### src/rtl/linked_list_ctrl_if.sv
// Handshake and memory-bus bundle for linked_list_ctrl.
// The slave modport is the controller; the master side is the requesters and the memory.
interface linked_list_ctrl_if #(
  parameter int WR_ADDR_WD = 4,
  parameter int WR_DATA_WD = 8
);
  logic                  push_vld;
  logic [WR_DATA_WD-1:0] push_data;
  logic                  push_rdy;
  logic                  pop_vld;
  logic                  pop_rdy;
  logic [WR_DATA_WD-1:0] pop_data;
  logic                  pop_data_vld;
  logic [WR_ADDR_WD:0]   count;
  logic                  empty;
  logic                  full;
  logic                  init_busy;
  logic                  mem_wr_vld;
  logic [WR_ADDR_WD-1:0] mem_wr_addr;
  logic [WR_DATA_WD-1:0] mem_wr_data;
  logic                  mem_wr_done;
  logic                  mem_rd_vld;
  logic [WR_ADDR_WD-1:0] mem_rd_addr;
  logic [WR_DATA_WD-1:0] mem_rd_data;
  logic                  mem_rd_data_out_vld;

  modport slave (
    input  push_vld, push_data, pop_vld,
    input  mem_wr_done, mem_rd_data, mem_rd_data_out_vld,
    output push_rdy, pop_rdy, pop_data, pop_data_vld,
    output count, empty, full, init_busy,
    output mem_wr_vld, mem_wr_addr, mem_wr_data,
    output mem_rd_vld, mem_rd_addr
  );

  modport master (
    output push_vld, push_data, pop_vld,
    output mem_wr_done, mem_rd_data, mem_rd_data_out_vld,
    input  push_rdy, pop_rdy, pop_data, pop_data_vld,
    input  count, empty, full, init_busy,
    input  mem_wr_vld, mem_wr_addr, mem_wr_data,
    input  mem_rd_vld, mem_rd_addr
  );
endinterface

### src/rtl/linked_list_ctrl.sv
// Linked-list FIFO controller: owns the data memory, keeps a FIFO list and a free list
// threaded through one next-pointer table, and round-robins push and pop requests.
module linked_list_ctrl #(
  parameter int WR_ADDR_WD = 4,
  parameter int WR_DATA_WD = 8,
  parameter int DATA_DEPTH = 16
) (
  input logic              clk,
  input logic              reset_n,
  linked_list_ctrl_if.slave bus
);

  typedef enum logic [1:0] {INIT, IDLE, WR_WAIT, RD_WAIT} state_e;
  typedef enum logic {GRANT_POP, GRANT_PUSH} grant_e;

  // DATA_DEPTH must equal 2**WR_ADDR_WD so the init index and pointers wrap naturally.
  localparam logic [WR_ADDR_WD-1:0] LAST_IDX = WR_ADDR_WD'(DATA_DEPTH - 1);
  localparam logic [WR_ADDR_WD:0]   FULL_CNT = (WR_ADDR_WD + 1)'(DATA_DEPTH);

  state_e                state;
  state_e                state_nxt;
  grant_e                last_grant;
  logic [WR_ADDR_WD-1:0] next_ptr [DATA_DEPTH];
  logic [WR_ADDR_WD-1:0] init_idx;
  logic [WR_ADDR_WD-1:0] head;
  logic [WR_ADDR_WD-1:0] tail;
  logic [WR_ADDR_WD-1:0] free_head;
  logic [WR_ADDR_WD:0]   count_q;
  logic [WR_DATA_WD-1:0] pop_data_q;
  logic                  pop_data_vld_q;
  logic                  list_empty;
  logic                  list_full;
  logic                  push_elig;
  logic                  pop_elig;
  logic                  push_grant;
  logic                  pop_grant;

  assign list_empty = (count_q == '0);
  assign list_full  = (count_q == FULL_CNT);

  // Both requesters eligible: grant the side that did not win last time.
  always_comb begin
    push_elig  = bus.push_vld && !list_full;
    pop_elig   = bus.pop_vld && !list_empty;
    push_grant = 1'b0;
    pop_grant  = 1'b0;
    state_nxt  = state;
    case (state)
      INIT: begin
        if (init_idx == LAST_IDX) state_nxt = IDLE;
      end
      IDLE: begin
        if (push_elig && (!pop_elig || last_grant == GRANT_POP)) begin
          push_grant = 1'b1;
          state_nxt  = WR_WAIT;
        end else if (pop_elig) begin
          pop_grant = 1'b1;
          state_nxt = RD_WAIT;
        end
      end
      WR_WAIT: begin
        if (bus.mem_wr_done) state_nxt = IDLE;
      end
      RD_WAIT: begin
        if (bus.mem_rd_data_out_vld) state_nxt = IDLE;
      end
      default: state_nxt = INIT;
    endcase
  end

  always_ff @(posedge clk) begin
    if (!reset_n) state <= INIT;
    else          state <= state_nxt;
  end

  always_ff @(posedge clk) begin
    if (!reset_n) begin
      init_idx   <= '0;
      head       <= '0;
      tail       <= '0;
      free_head  <= '0;
      count_q    <= '0;
      last_grant <= GRANT_POP;
    end else begin
      if (state == INIT) init_idx <= init_idx + 1'b1;
      if (push_grant) begin
        free_head  <= next_ptr[free_head];
        if (list_empty) head <= free_head;
        tail       <= free_head;
        count_q    <= count_q + 1'b1;
        last_grant <= GRANT_PUSH;
      end else if (pop_grant) begin
        head       <= next_ptr[head];
        free_head  <= head;
        count_q    <= count_q - 1'b1;
        last_grant <= GRANT_POP;
      end
    end
  end

  // The pointer table needs no reset: INIT rebuilds every entry before the list is used.
  always_ff @(posedge clk) begin
    if (reset_n) begin
      if (state == INIT)                 next_ptr[init_idx] <= init_idx + 1'b1;
      else if (push_grant && !list_empty) next_ptr[tail]    <= free_head;
      else if (pop_grant)                 next_ptr[head]    <= free_head;
    end
  end

  always_ff @(posedge clk) begin
    if (!reset_n) begin
      pop_data_q     <= '0;
      pop_data_vld_q <= 1'b0;
    end else if (state == RD_WAIT && bus.mem_rd_data_out_vld) begin
      pop_data_q     <= bus.mem_rd_data;
      pop_data_vld_q <= 1'b1;
    end else begin
      pop_data_vld_q <= 1'b0;
    end
  end

  assign bus.push_rdy     = push_grant;
  assign bus.pop_rdy      = pop_grant;
  assign bus.pop_data     = pop_data_q;
  assign bus.pop_data_vld = pop_data_vld_q;
  assign bus.count        = count_q;
  assign bus.empty        = list_empty;
  assign bus.full         = list_full;
  assign bus.init_busy    = (state == INIT);
  assign bus.mem_wr_vld   = push_grant;
  assign bus.mem_wr_addr  = free_head;
  assign bus.mem_wr_data  = bus.push_data;
  assign bus.mem_rd_vld   = pop_grant;
  assign bus.mem_rd_addr  = head;

endmodule
### src/flat_wrapper.sv
// flat-port wrapper written by rule: the top's interface ports become plain ports
module linked_list_ctrl_flat 
#(
  parameter int WR_ADDR_WD = 4,
  parameter int WR_DATA_WD = 8,
  parameter int DATA_DEPTH = 16
)
  (clk, reset_n, bus_push_vld, bus_push_data, bus_pop_vld, bus_mem_wr_done, bus_mem_rd_data, bus_mem_rd_data_out_vld, bus_push_rdy, bus_pop_rdy, bus_pop_data, bus_pop_data_vld, bus_count, bus_empty, bus_full, bus_init_busy, bus_mem_wr_vld, bus_mem_wr_addr, bus_mem_wr_data, bus_mem_rd_vld, bus_mem_rd_addr);
  linked_list_ctrl_if #(.WR_ADDR_WD(WR_ADDR_WD), .WR_DATA_WD(WR_DATA_WD)) bus_i ();
  input logic clk;
  input logic reset_n;
  input wire logic [$bits(bus_i.push_vld)-1:0] bus_push_vld;
  input wire logic [$bits(bus_i.push_data)-1:0] bus_push_data;
  input wire logic [$bits(bus_i.pop_vld)-1:0] bus_pop_vld;
  input wire logic [$bits(bus_i.mem_wr_done)-1:0] bus_mem_wr_done;
  input wire logic [$bits(bus_i.mem_rd_data)-1:0] bus_mem_rd_data;
  input wire logic [$bits(bus_i.mem_rd_data_out_vld)-1:0] bus_mem_rd_data_out_vld;
  output wire logic [$bits(bus_i.push_rdy)-1:0] bus_push_rdy;
  output wire logic [$bits(bus_i.pop_rdy)-1:0] bus_pop_rdy;
  output wire logic [$bits(bus_i.pop_data)-1:0] bus_pop_data;
  output wire logic [$bits(bus_i.pop_data_vld)-1:0] bus_pop_data_vld;
  output wire logic [$bits(bus_i.count)-1:0] bus_count;
  output wire logic [$bits(bus_i.empty)-1:0] bus_empty;
  output wire logic [$bits(bus_i.full)-1:0] bus_full;
  output wire logic [$bits(bus_i.init_busy)-1:0] bus_init_busy;
  output wire logic [$bits(bus_i.mem_wr_vld)-1:0] bus_mem_wr_vld;
  output wire logic [$bits(bus_i.mem_wr_addr)-1:0] bus_mem_wr_addr;
  output wire logic [$bits(bus_i.mem_wr_data)-1:0] bus_mem_wr_data;
  output wire logic [$bits(bus_i.mem_rd_vld)-1:0] bus_mem_rd_vld;
  output wire logic [$bits(bus_i.mem_rd_addr)-1:0] bus_mem_rd_addr;
  assign bus_i.push_vld = bus_push_vld;
  assign bus_i.push_data = bus_push_data;
  assign bus_i.pop_vld = bus_pop_vld;
  assign bus_i.mem_wr_done = bus_mem_wr_done;
  assign bus_i.mem_rd_data = bus_mem_rd_data;
  assign bus_i.mem_rd_data_out_vld = bus_mem_rd_data_out_vld;
  assign bus_push_rdy = bus_i.push_rdy;
  assign bus_pop_rdy = bus_i.pop_rdy;
  assign bus_pop_data = bus_i.pop_data;
  assign bus_pop_data_vld = bus_i.pop_data_vld;
  assign bus_count = bus_i.count;
  assign bus_empty = bus_i.empty;
  assign bus_full = bus_i.full;
  assign bus_init_busy = bus_i.init_busy;
  assign bus_mem_wr_vld = bus_i.mem_wr_vld;
  assign bus_mem_wr_addr = bus_i.mem_wr_addr;
  assign bus_mem_wr_data = bus_i.mem_wr_data;
  assign bus_mem_rd_vld = bus_i.mem_rd_vld;
  assign bus_mem_rd_addr = bus_i.mem_rd_addr;
  linked_list_ctrl #(.WR_ADDR_WD(WR_ADDR_WD), .WR_DATA_WD(WR_DATA_WD), .DATA_DEPTH(DATA_DEPTH)) u_core (.clk(clk), .reset_n(reset_n), .bus(bus_i));
endmodule
### config.mk
export PLATFORM = ihp-sg13g2
export DESIGN_NAME = linked_list_ctrl_flat
export DESIGN_NICKNAME = d
export VERILOG_FILES = /design/src/rtl/linked_list_ctrl_if.sv /design/src/rtl/linked_list_ctrl.sv /design/src/flat_wrapper.sv
export SDC_FILE = /design/constraint.sdc
export NUM_CORES = 1
export LEC_CHECK = 0
export BUFFER_PORTS_ARGS = -buffer_cell sg13g2_buf_2
export CAP_MARGIN = 20
export CORE_MARGIN = 20
export CORE_UTILIZATION = 46
export CTS_BUF_LIST = sg13g2_buf_8
export DETAILED_ROUTE_END_ITERATION = 6
export PLACE_DENSITY = 0.69
export SYNTH_ARGS = -nofsm -noshare
export SYNTH_HDL_FRONTEND = slang
export SYNTH_SLANG_ARGS = --single-unit
### constraint.sdc
create_clock -name clk -period 1.6 [get_ports clk]
set_clock_uncertainty 0.15 [all_clocks]
set_input_delay 0.16 -clock clk [delete_from_list [all_inputs] [get_ports clk]]
set_output_delay 0.16 -clock clk [all_outputs]
set_load 0.005 [all_outputs]
# After elaboration in Yosys (flattened, before gate mapping)
# Memories as Yosys holds them, arrays and structs flattened. A register that Yosys moved wholly into a read port is not among the register bits.
# Cells that the tools add are included.
# word_totals
n_memories,1
register_bits,33
mem_bits_rw,64
word_cells,83
# classes
n_mux,43
eq_ne,10
bitwise_logic,1
addsub,3
n_reduce_logical,16
# memory_table
name,words,word_bits,read_ports,rd_ports_with_merged_regs,wr,line_no,rtl
u_core.next_ptr,16,4,2,2,1,linked_list_ctrl.sv:23,logic [WR_ADDR_WD-1:0] next_ptr [DATA_DEPTH];
# op_table
op,n
4-bit two-way mux,13
1-bit two-way mux,22
2-bit two-way mux,5
5-bit two-way mux,2
2-bit case mux with 4 select lines,1
4-bit OR reduction,2
5-bit by 1-bit adder with 5-bit output (second input constant),1
5-bit equality test (second input constant),1
1-bit logical AND,5
5-bit logical NOT,1
5-bit by 1-bit subtractor with 5-bit output (second input constant),1
4-bit by 1-bit adder with 4-bit output (second input constant),1
2-bit equality test (second input constant),2
4-bit equality test (second input constant),1
2-bit by 1-bit != test with 1-bit output (second input constant),2
2-bit != test (second input constant),2
4-bit AND reduction,1
1-bit logical NOT,3
3-bit by 1-bit != test with 1-bit output (second input constant),1
2-bit by 1-bit equality test with 1-bit output (second input constant),1
2-bit logical NOT,1
2-bit AND reduction,1
2-bit nonzero test,1
1-bit logical OR,1
1-bit inverter,1

# Logic depth before layout (Yosys ltp)
# Gate-level depths: netlist of run 1.
# logic_depth
depth_word,16
mapped_depth,12

# Worst setup path before layout of run 1
# Ideal clock, no wire load.
# synth_timing
path_type,reg2reg
startpoint,register u_core.count_q[0] (netlist: u_core.bus.count[0])
endpoint,memory u_core.next_ptr[2][1]
arrival_ps,1456
stages_incl_launch_ff,10
period_less_slack_ps,1724
setup_ps,118
slack_ps,-124
cell_sequence,dfrbpq_1 buf_8 nor4_2 nor3_2 nor3_2 mux2_1 nand3_1 or2_1 buf_4 mux2_1
# synth_between
elab_chain_len,16
elab_cells_between_ends,32
# synth_rtl
element,line_no,rtl
from (decl),linked_list_ctrl.sv:28,logic [WR_ADDR_WD:0] count_q;
from (signal assigned),linked_list_ctrl.sv:90,count_q <= count_q + 1'b1;
from (signal assigned),linked_list_ctrl.sv:95,count_q <= count_q - 1'b1;
5-bit logical NOT,linked_list_ctrl.sv:38,assign list_empty = (count_q == '0);
1-bit logical NOT,"linked_list_ctrl.sv:44, linked_list_ctrl.sv:105",
1-bit logical AND,linked_list_ctrl.sv:44,pop_elig = bus.pop_vld && !list_empty;
1-bit logical NOT,linked_list_ctrl.sv:53,if (push_elig && (!pop_elig || last_grant == GRANT_POP)) begin
1-bit logical OR,linked_list_ctrl.sv:53,
1-bit logical AND,linked_list_ctrl.sv:53,
1-bit two-way mux,linked_list_ctrl.sv:53,
1-bit two-way mux,linked_list_ctrl.sv:48,case (state)
1-bit logical AND,linked_list_ctrl.sv:105,else if (push_grant && !list_empty) next_ptr[tail] <= free_head;
1-bit two-way mux,linked_list_ctrl.sv:105,
1-bit two-way mux,linked_list_ctrl.sv:104,if (state == INIT) next_ptr[init_idx] <= init_idx + 1'b1;
1-bit two-way mux,linked_list_ctrl.sv:103,if (reset_n) begin
1-bit two-way mux (not written as such),linked_list_ctrl.sv:105,
4-bit OR reduction (no line),-,
4-bit two-way mux (no line) or 1-bit two-way mux (tied branches) (2 in a row),-,
to (decl),linked_list_ctrl.sv:23,
# Several ways; a longest one is shown, not always the timed one.

# Worst setup path after layout of run 1
# layout_timing
startpoint,register u_core.count_q[3] (netlist: u_core.bus.count[3])
endpoint,memory u_core.next_ptr[1][2]
# The elaborated chain is that of the path after synthesis.

==> results of run 1 <==
[cell families (layout without fill, tap and decap cells)]
group,after synthesis,after routing,share of synthesized area
simple gates,117,117,0.0999
mux,116,116,0.278
flops,105,105,0.496
buf+inv,72,204,0.0563
compound gates,56,56,0.0521
xor+xnor,12,12,0.0168
other cells,1,105,0.000700
[sequential cells by signal (all words and copies together), names as in the netlist, named ones only]
name	count
u_core.bus.count	5
u_core.bus.mem_rd_addr	4
u_core.bus.mem_wr_addr	4
u_core.bus.pop_data	8
u_core.bus.pop_data_vld	1
u_core.init_idx	4
u_core.last_grant	1
u_core.next_ptr	64
u_core.state	2
u_core.tail	4
[power groups by stage]
| stage | Combinational, uW | Clock (uW) | Sequential, uW |
|---|---|---|---|
| global route | 662 | 1590 | 4010 |
| floorplan | 444 | 0 | 3970 |
| finish | 616 | 1470 | 3990 |
| global placement | 589 | 0 | 4020 |
| CTS | 610 | 1500 | 3990 |
| detailed placement | 595 | 0 | 4030 |
[cells in the final DEF, fill, tap and decap left out, types with 5 or more instances in the layout]
master,n
nor2_1,22
buf_2,57
nor3_2,5
buf_4,5
tiehi,105
a21oi_2,10
dfrbpq_1,102
nor2_2,8
inv_1,25
and2_1,16
or2_2,9
buf_1,72
o21ai_1,16
mux4_1,39
buf_8,39
xnor2_1,8
a21oi_1,17
nand2_1,23
mux2_1,75
nand3_1,11
a22oi_1,9
[critical path: stages (launching register included)]
cell and delay, ns:
dfrbpq_2 0.20, nor4_2 0.18, buf_8 0.12, nor3_2 0.04, buf_2 0.09, buf_1 0.06
buf_1 0.07, o21ai_1 0.12, a21oi_2 0.06, a22oi_1 0.15, buf_8 0.13, or2_2 0.12
mux2_1 0.17
[routing by layer]
layer	routed length, um	track usage	up-vias
Metal1	-	-	2183
Metal2	11400	0.210	2028
Metal3	8880	0.116	174
Metal4	1270	0.00285	0
Metal5	0	0	-
[path summary, 6_finish.rpt]
check                           start               endpoint  slack (ns)  cells after the start
setup reg to reg  u_core.bus.count[3]  u_core.next_ptr[1][2]       -0.16                     12
hold reg to reg        u_core.tail[1]         u_core.tail[1]        0.16                      2
hold / removal        bus_mem_wr_done        u_core.state[1]        0.04                      4
setup / recovery  u_core.bus.count[3]  u_core.next_ptr[1][2]       -0.16                     12
[stage by stage]
| stage | hold slack [ns] | worst slack [ns] | area (um2) |
|---|---|---|---|
| global placement | 0.143 | -0.169 | 12000 |
| detailed placement | 0.148 | -0.206 | 12000 |
| floorplan | 0.128 | -0.114 | 11200 |
| global route | 0.0324 | -0.219 | 13000 |
| finish | 0.0377 | -0.155 | 13000 |
| CTS | 0.0241 | -0.114 | 12800 |
[area by class of cell]
type	instances	area (um2)
Clock buffer	17	401
Clock inverter	15	81.6
Fill cell	1085	9090
Inverter	13	76.2
Multi-Input combinational cell	301	4780
Sequential cell	105	5150
Tie cell	105	762
Timing Repair Buffer	159	1740
[timing repair]
action,4_1_cts,5_1_grt
cloned,0,0
hold buffers,1,0
endpoints found under the hold margin,1,0
setup endpoints to repair,87,92
setup buffers,23,12
pin swaps,23,18
resized for setup,30,26
==> results.md, run 1 <==
- run status: finished, violations left
- failing checks: max-fanout violations, negative setup slack
- sw power: 1030 uW
- DRC violation count after routing: 0
- clock root cell: buf_8
- number of diodes added for antenna fixing: 0
- cell leakage power: 0.660 uW
- CTS sink cnt: 105
- sum of overflow across all layers after global routing: 0
- Die Height: 190 um
- synth top area cells: dfrbpq_1, mux4_1, mux2_1
- final routed wire length divided by cell count: 30.1 um
- synthesized area: 10,400 um2
- register area share after synthesis: 0.496
- Final Slew Violations: 0
- TNS Setup: -6.83 ns
- maximum number of pins on one net before global-route repair: 17
- number of optimization iterations in the first detailed-route pass: 4
- half-perimeter wire length after placement: 16.5 mm
- post-route total power: 6080 uW
- Clock Path Buffers: 2
- overall track demand over capacity in global routing: 0.0794
- RD Place Congestion: 0.534
- total number of tap cells: 0
- fraction of power spent switching nets: 0.170
- Worst-Skew Late Latency: 0.24 ns
- initial antenna violation count: 0
- min Tclk post-route: 1.76 ns
- Vias/cell: 6.13
- Max-Slew Margin vs Limit: 0.890
- yosys warns: 1
- synthesized area per cell: 21.6 um2
- data arrival at the endpoint of the critical path: 1.72 ns
- RSZ-0062 raised after global routing: true
- area overhead of the layout relative to synthesis: 25.3%
- internal power summed over all cells: 5050 uW
- element type at the critical path end: flip-flop
- Cells after Synth: 479
- worst supply voltage drop on vdd: 11.0 mV
- Yosys top cell by area: dfrbpq_1
- share of total power in the clock network: 0.242
- Worst-Margin Slew: 0.276 ns
- setup violation total in the final timing report: 71
- final core occ: 0.588
- initial core utilization: 0.470
- net count of the finished layout: 724
- via count: 4,385
- post-route setup slack: -0.155 ns
- highest achievable clock rate: 570 MHz
- share of layout cells above drive strength 1: 0.210
- Detail Route Antenna Nets: 0
- placeable core region: 22,100 um2
- TritonCTS clock tree: built
- type of the worst min-delay path: primary input to flip-flop
- Worst Path Max Fanout: 5
- prevailing post-synth register cell: dfrbpq_1
- most used standard cell by instance count after synthesis: dfrbpq_1
- clock-pin slew on the worst setup and hold paths: 0.03 ns
- power per standard cell area: 468 nW/um2
- part of the power in combinational logic: 0.101
- portion of synthesized cell area occupied by the leading cell type: 0.496
- number of placed cells counting well taps: 656
- overall die width: 190 um
- H-Tree Level Count: 4
- row count: 39
- violation count after the first detailed-route iteration: 306
- TritonCTS buffer count: 17
- number of distinct standard cells referenced by the synthesized netlist: 32
- max-capacitance violation count: 0
- required time at the worst-slack endpoint: 1.57 ns
- kind of start point of the critical path: flip-flop
- most used standard cells in the synthesized netlist: dfrbpq_1, mux2_1, buf_1
- final-report hold violation count: 0
- synthesized flop and latch total: 105
- Port Buffer Count: 42
- wire length of the first global-routing pass: 32.1 mm
- category of the most critical setup path: flip-flop to flip-flop
- Final Instance Count excl. Fillers: 715
- number of max-fanout violations in the final report: 1
- Routed WL: 21.5 mm
- DIE AREA: 36,200 um2
- final critical-path share of the clock period: 1.10
- share of power burned in registers: 0.657
- vias in the first global route: 4,415
- IO Count: 59
Power figures use the tool's default switching activity.
==> run 2, diff against run 1 <==
--- a/config.mk
+++ b/config.mk
@@ -12,6 +12,8 @@
 export CTS_BUF_LIST = sg13g2_buf_8
 export DETAILED_ROUTE_END_ITERATION = 6
 export PLACE_DENSITY = 0.69
+export SETUP_SLACK_MARGIN = 0.05
+export SKIP_CTS_REPAIR_TIMING = 1
 export SYNTH_ARGS = -nofsm -noshare
 export SYNTH_HDL_FRONTEND = slang
 export SYNTH_SLANG_ARGS = --single-unit
==> results.md, run 2 (same netlist as run 1, synthesis figures left out) <==
- run status: finished, violations left
- failing checks: negative hold slack, max-fanout violations, negative setup slack
- overall die width: 190 um, unchanged
- number of diodes added for antenna fixing: 0, unchanged
- largest stage delay on the critical path: 0.22 ns, +0.02 ns
- Crit path buffers/inverters: 2, -3
- highest-count cells in the layout ignoring fill and taps: tiehi, dfrbpq_1, mux2_1
- Routed WL: 20.3 mm, -5.8%
- part of the power in combinational logic: 0.105, +0.004
- half-perimeter wire length after placement: 15.8 mm, -3.9%
- Clock Path Buffers: 2, unchanged
- number of max-fanout violations in the final report: 1, unchanged
- placeable core region: 22,100 um2, unchanged
- via count: 4,208, -4.0%
- vias in the first global route: 4,367, -1.1%
- element type at the critical path end: flip-flop
- number of cell instances on the worst register-to-register path: 9, -3
- share of layout cells above drive strength 1: 0.191, -0.0188
- net count of the finished layout: 708, -2.2%
- Port Buffer Count: 42, unchanged
- number of optimization iterations in the first detailed-route pass: 4, unchanged
- final-report hold violation count: 1, +1
- worst reg2reg startpoint: u_core.bus.count[0]
- register bank with the most flops: u_core.next_ptr
- pre-CTS WS: -0.186 ns, +0.0204 ns
- category of the most critical setup path: flip-flop to flip-flop
- violation count after the first detailed-route iteration: 306, unchanged
- DIE AREA: 36,200 um2, unchanged
- maximum number of pins on one net before global-route repair: 17, unchanged
- internal power summed over all cells: 5040 uW, -0.11%
- CTS sink cnt: 105, unchanged
- Vias/cell: 6.09, -0.70%
- Crit-path slowest cell: or4_1
- clock root cell: buf_8
- cell leakage power: 0.669 uW, +1.4%
- Die Height: 190 um, unchanged
- wire length of the first global-routing pass: 30.5 mm, -4.7%
- hold_ws: -0.000521 ns, -0.0382 ns
- Hold Path End: u_core.state[1]
- Worst-Skew Late Latency: 0.23 ns, about the same
- final critical-path share of the clock period: 1.13, +0.0330
- share of total power in the clock network: 0.237, -0.005
- Max-Slew Margin vs Limit: 0.897, +0.00661
- data arrival at the endpoint of the critical path: 1.77 ns, +0.05 ns
- Detail Route Antenna Nets: 0, unchanged
- Crit Reg-Reg Endpoint: u_core.next_ptr[15][1]
- kind of start point of the critical path: flip-flop
- worst supply voltage drop on vdd: 4.93 mV, -55%
- overall track demand over capacity in global routing: 0.0751, -0.00428
- number of placed cells counting well taps: 652, -0.61%
- worst-case register-to-register setup slack: -0.21 ns, -0.05 ns
- initial antenna violation count: 0, unchanged
- kind of cell adding the most delay to the critical path: simple AND/OR/NAND/NOR gates
- initial core utilization: 0.470, unchanged
- H-Tree Level Count: 4, unchanged
- TritonCTS clock tree: built
- stages on the worst setup path: 9, -3
- cells along the critical path: or4_1 > o21ai_1 > nand3_1 > a21oi_2 > a22oi_1 > buf_4 > buf_1 > nor2_2 > mux2_1
- IO Count: 59, unchanged
- fraction of power spent switching nets: 0.167, -0.00312
- RSZ-0062 raised after global routing: true
- sw power: 1010 uW, -2.3%
- flip-flop count of the largest register, all copies and words added: 64, unchanged
- HP Start: bus_mem_wr_done
- sum of overflow across all layers after global routing: 0, unchanged
- DRC violation count after routing: 0, unchanged
- Worst Path Max Fanout: 4, -1
- total number of tap cells: 0, unchanged
- min Tclk post-route: 1.81 ns, +0.0528 ns
- RD Place Congestion: 0.547, +2.4%
- clock-pin slew on the worst setup and hold paths: 0.03 ns, about the same
- area overhead of the layout relative to synthesis: 22.1%
- type of the worst min-delay path: primary input to flip-flop
- share of power burned in registers: 0.658, about the same
- Final Instance Count excl. Fillers: 691, -3.4%
- Cells on Worst Hold Path: 4, unchanged
- Worst-Margin Slew: 0.259 ns, -0.0166 ns
- row count: 39, unchanged
- Final Slew Violations: 0, unchanged
- power per standard cell area: 478 nW/um2, +2.1%
- highest achievable clock rate: 553 MHz, -2.9%
- final routed wire length divided by cell count: 29.4 um, -2.6%
- TNS Setup: -10.55 ns, -3.72 ns
- TritonCTS buffer count: 17, unchanged
- max-capacitance violation count: 0, unchanged
- required time at the worst-slack endpoint: 1.56 ns, about the same
- post-route setup slack: -0.208 ns, -0.0528 ns
- setup violation total in the final timing report: 81, +14%
- most common cell after layout, fill and taps aside: tiehi
## run 2: cell count changes in the layout (fill, tap and decap cells not counted), moves of 2 or more
cell / previous run / this run
a21oi_2: 10 / 2
buf_8: 39 / 33
nand2_1: 23 / 25
or2_1: 0 / 2
or2_2: 9 / 7
buf_1: 72 / 60
inv_1: 25 / 17
a21oi_1: 17 / 25
nand2_2: 2 / 0
buf_4: 5 / 8
## run 2: final cells by class
cell class / instances / area [um2]
Tie cell: 105 / 762
Multi-Input combinational cell: 301 / 4720
Clock buffer: 17 / 401
Clock inverter: 7 / 38.1
Sequential cell: 105 / 5150
Fill cell: 1133 / 9420
Timing Repair Buffer: 143 / 1510
Inverter: 13 / 79.8
## run 2: metal layers
metal	global-route usage	wire, um	share of wire	vias up
Metal3	0.119	8900	0.44	139
Metal5	0	0	0	-
Metal1	-	-	-	2134
Metal4	0.00385	1040	0.051	0
Metal2	0.186	10300	0.51	1935
## run 2: per-stage QoR
stage / total power, uW / hold WS, ns / cell area (um2) / utilization
CTS: 6050 / -0.0548 / 12300 / 0.558
global route: 6230 / 0.00655 / 12700 / 0.573
detailed placement: 4620 / 0.144 / 11900 / 0.538
floorplan: 4410 / 0.128 / 11200 / -
finish: 6050 / -0.000521 / 12700 / 0.573
global placement: 4610 / 0.138 / 11900 / 0.538
## run 2: worst max path at each step
stage                                         to                 from  slack, ns
final                     u_core.next_ptr[15][1]  u_core.bus.count[0]      -0.21
after floorplan            u_core.next_ptr[2][1]  u_core.bus.count[1]      -0.11
after global placement     u_core.next_ptr[9][0]  u_core.bus.count[0]      -0.16
after CTS                  u_core.next_ptr[9][0]  u_core.bus.count[1]      -0.22
after global routing      u_core.next_ptr[15][1]  u_core.bus.count[0]      -0.31
after detailed placement  u_core.next_ptr[14][0]  u_core.bus.count[1]      -0.19
## run 2: power groups by stage
stage	registers (uW)	logic, uW	clock network, uW
after floorplan	3970	444	0
after global placement	4010	594	0
after detailed placement	4020	603	0
after CTS	3980	609	1460
after global routing	4000	685	1540
final	3980	634	1430
## run 2: worst register-to-register path, stage by stage (launching register included)
cell and delay (ns):
dfrbpq_2 0.20, or4_1 0.22, o21ai_1 0.21, nand3_1 0.17, a21oi_2 0.11, a22oi_1 0.08, buf_4 0.11, buf_1 0.08
nor2_2 0.14, mux2_1 0.21
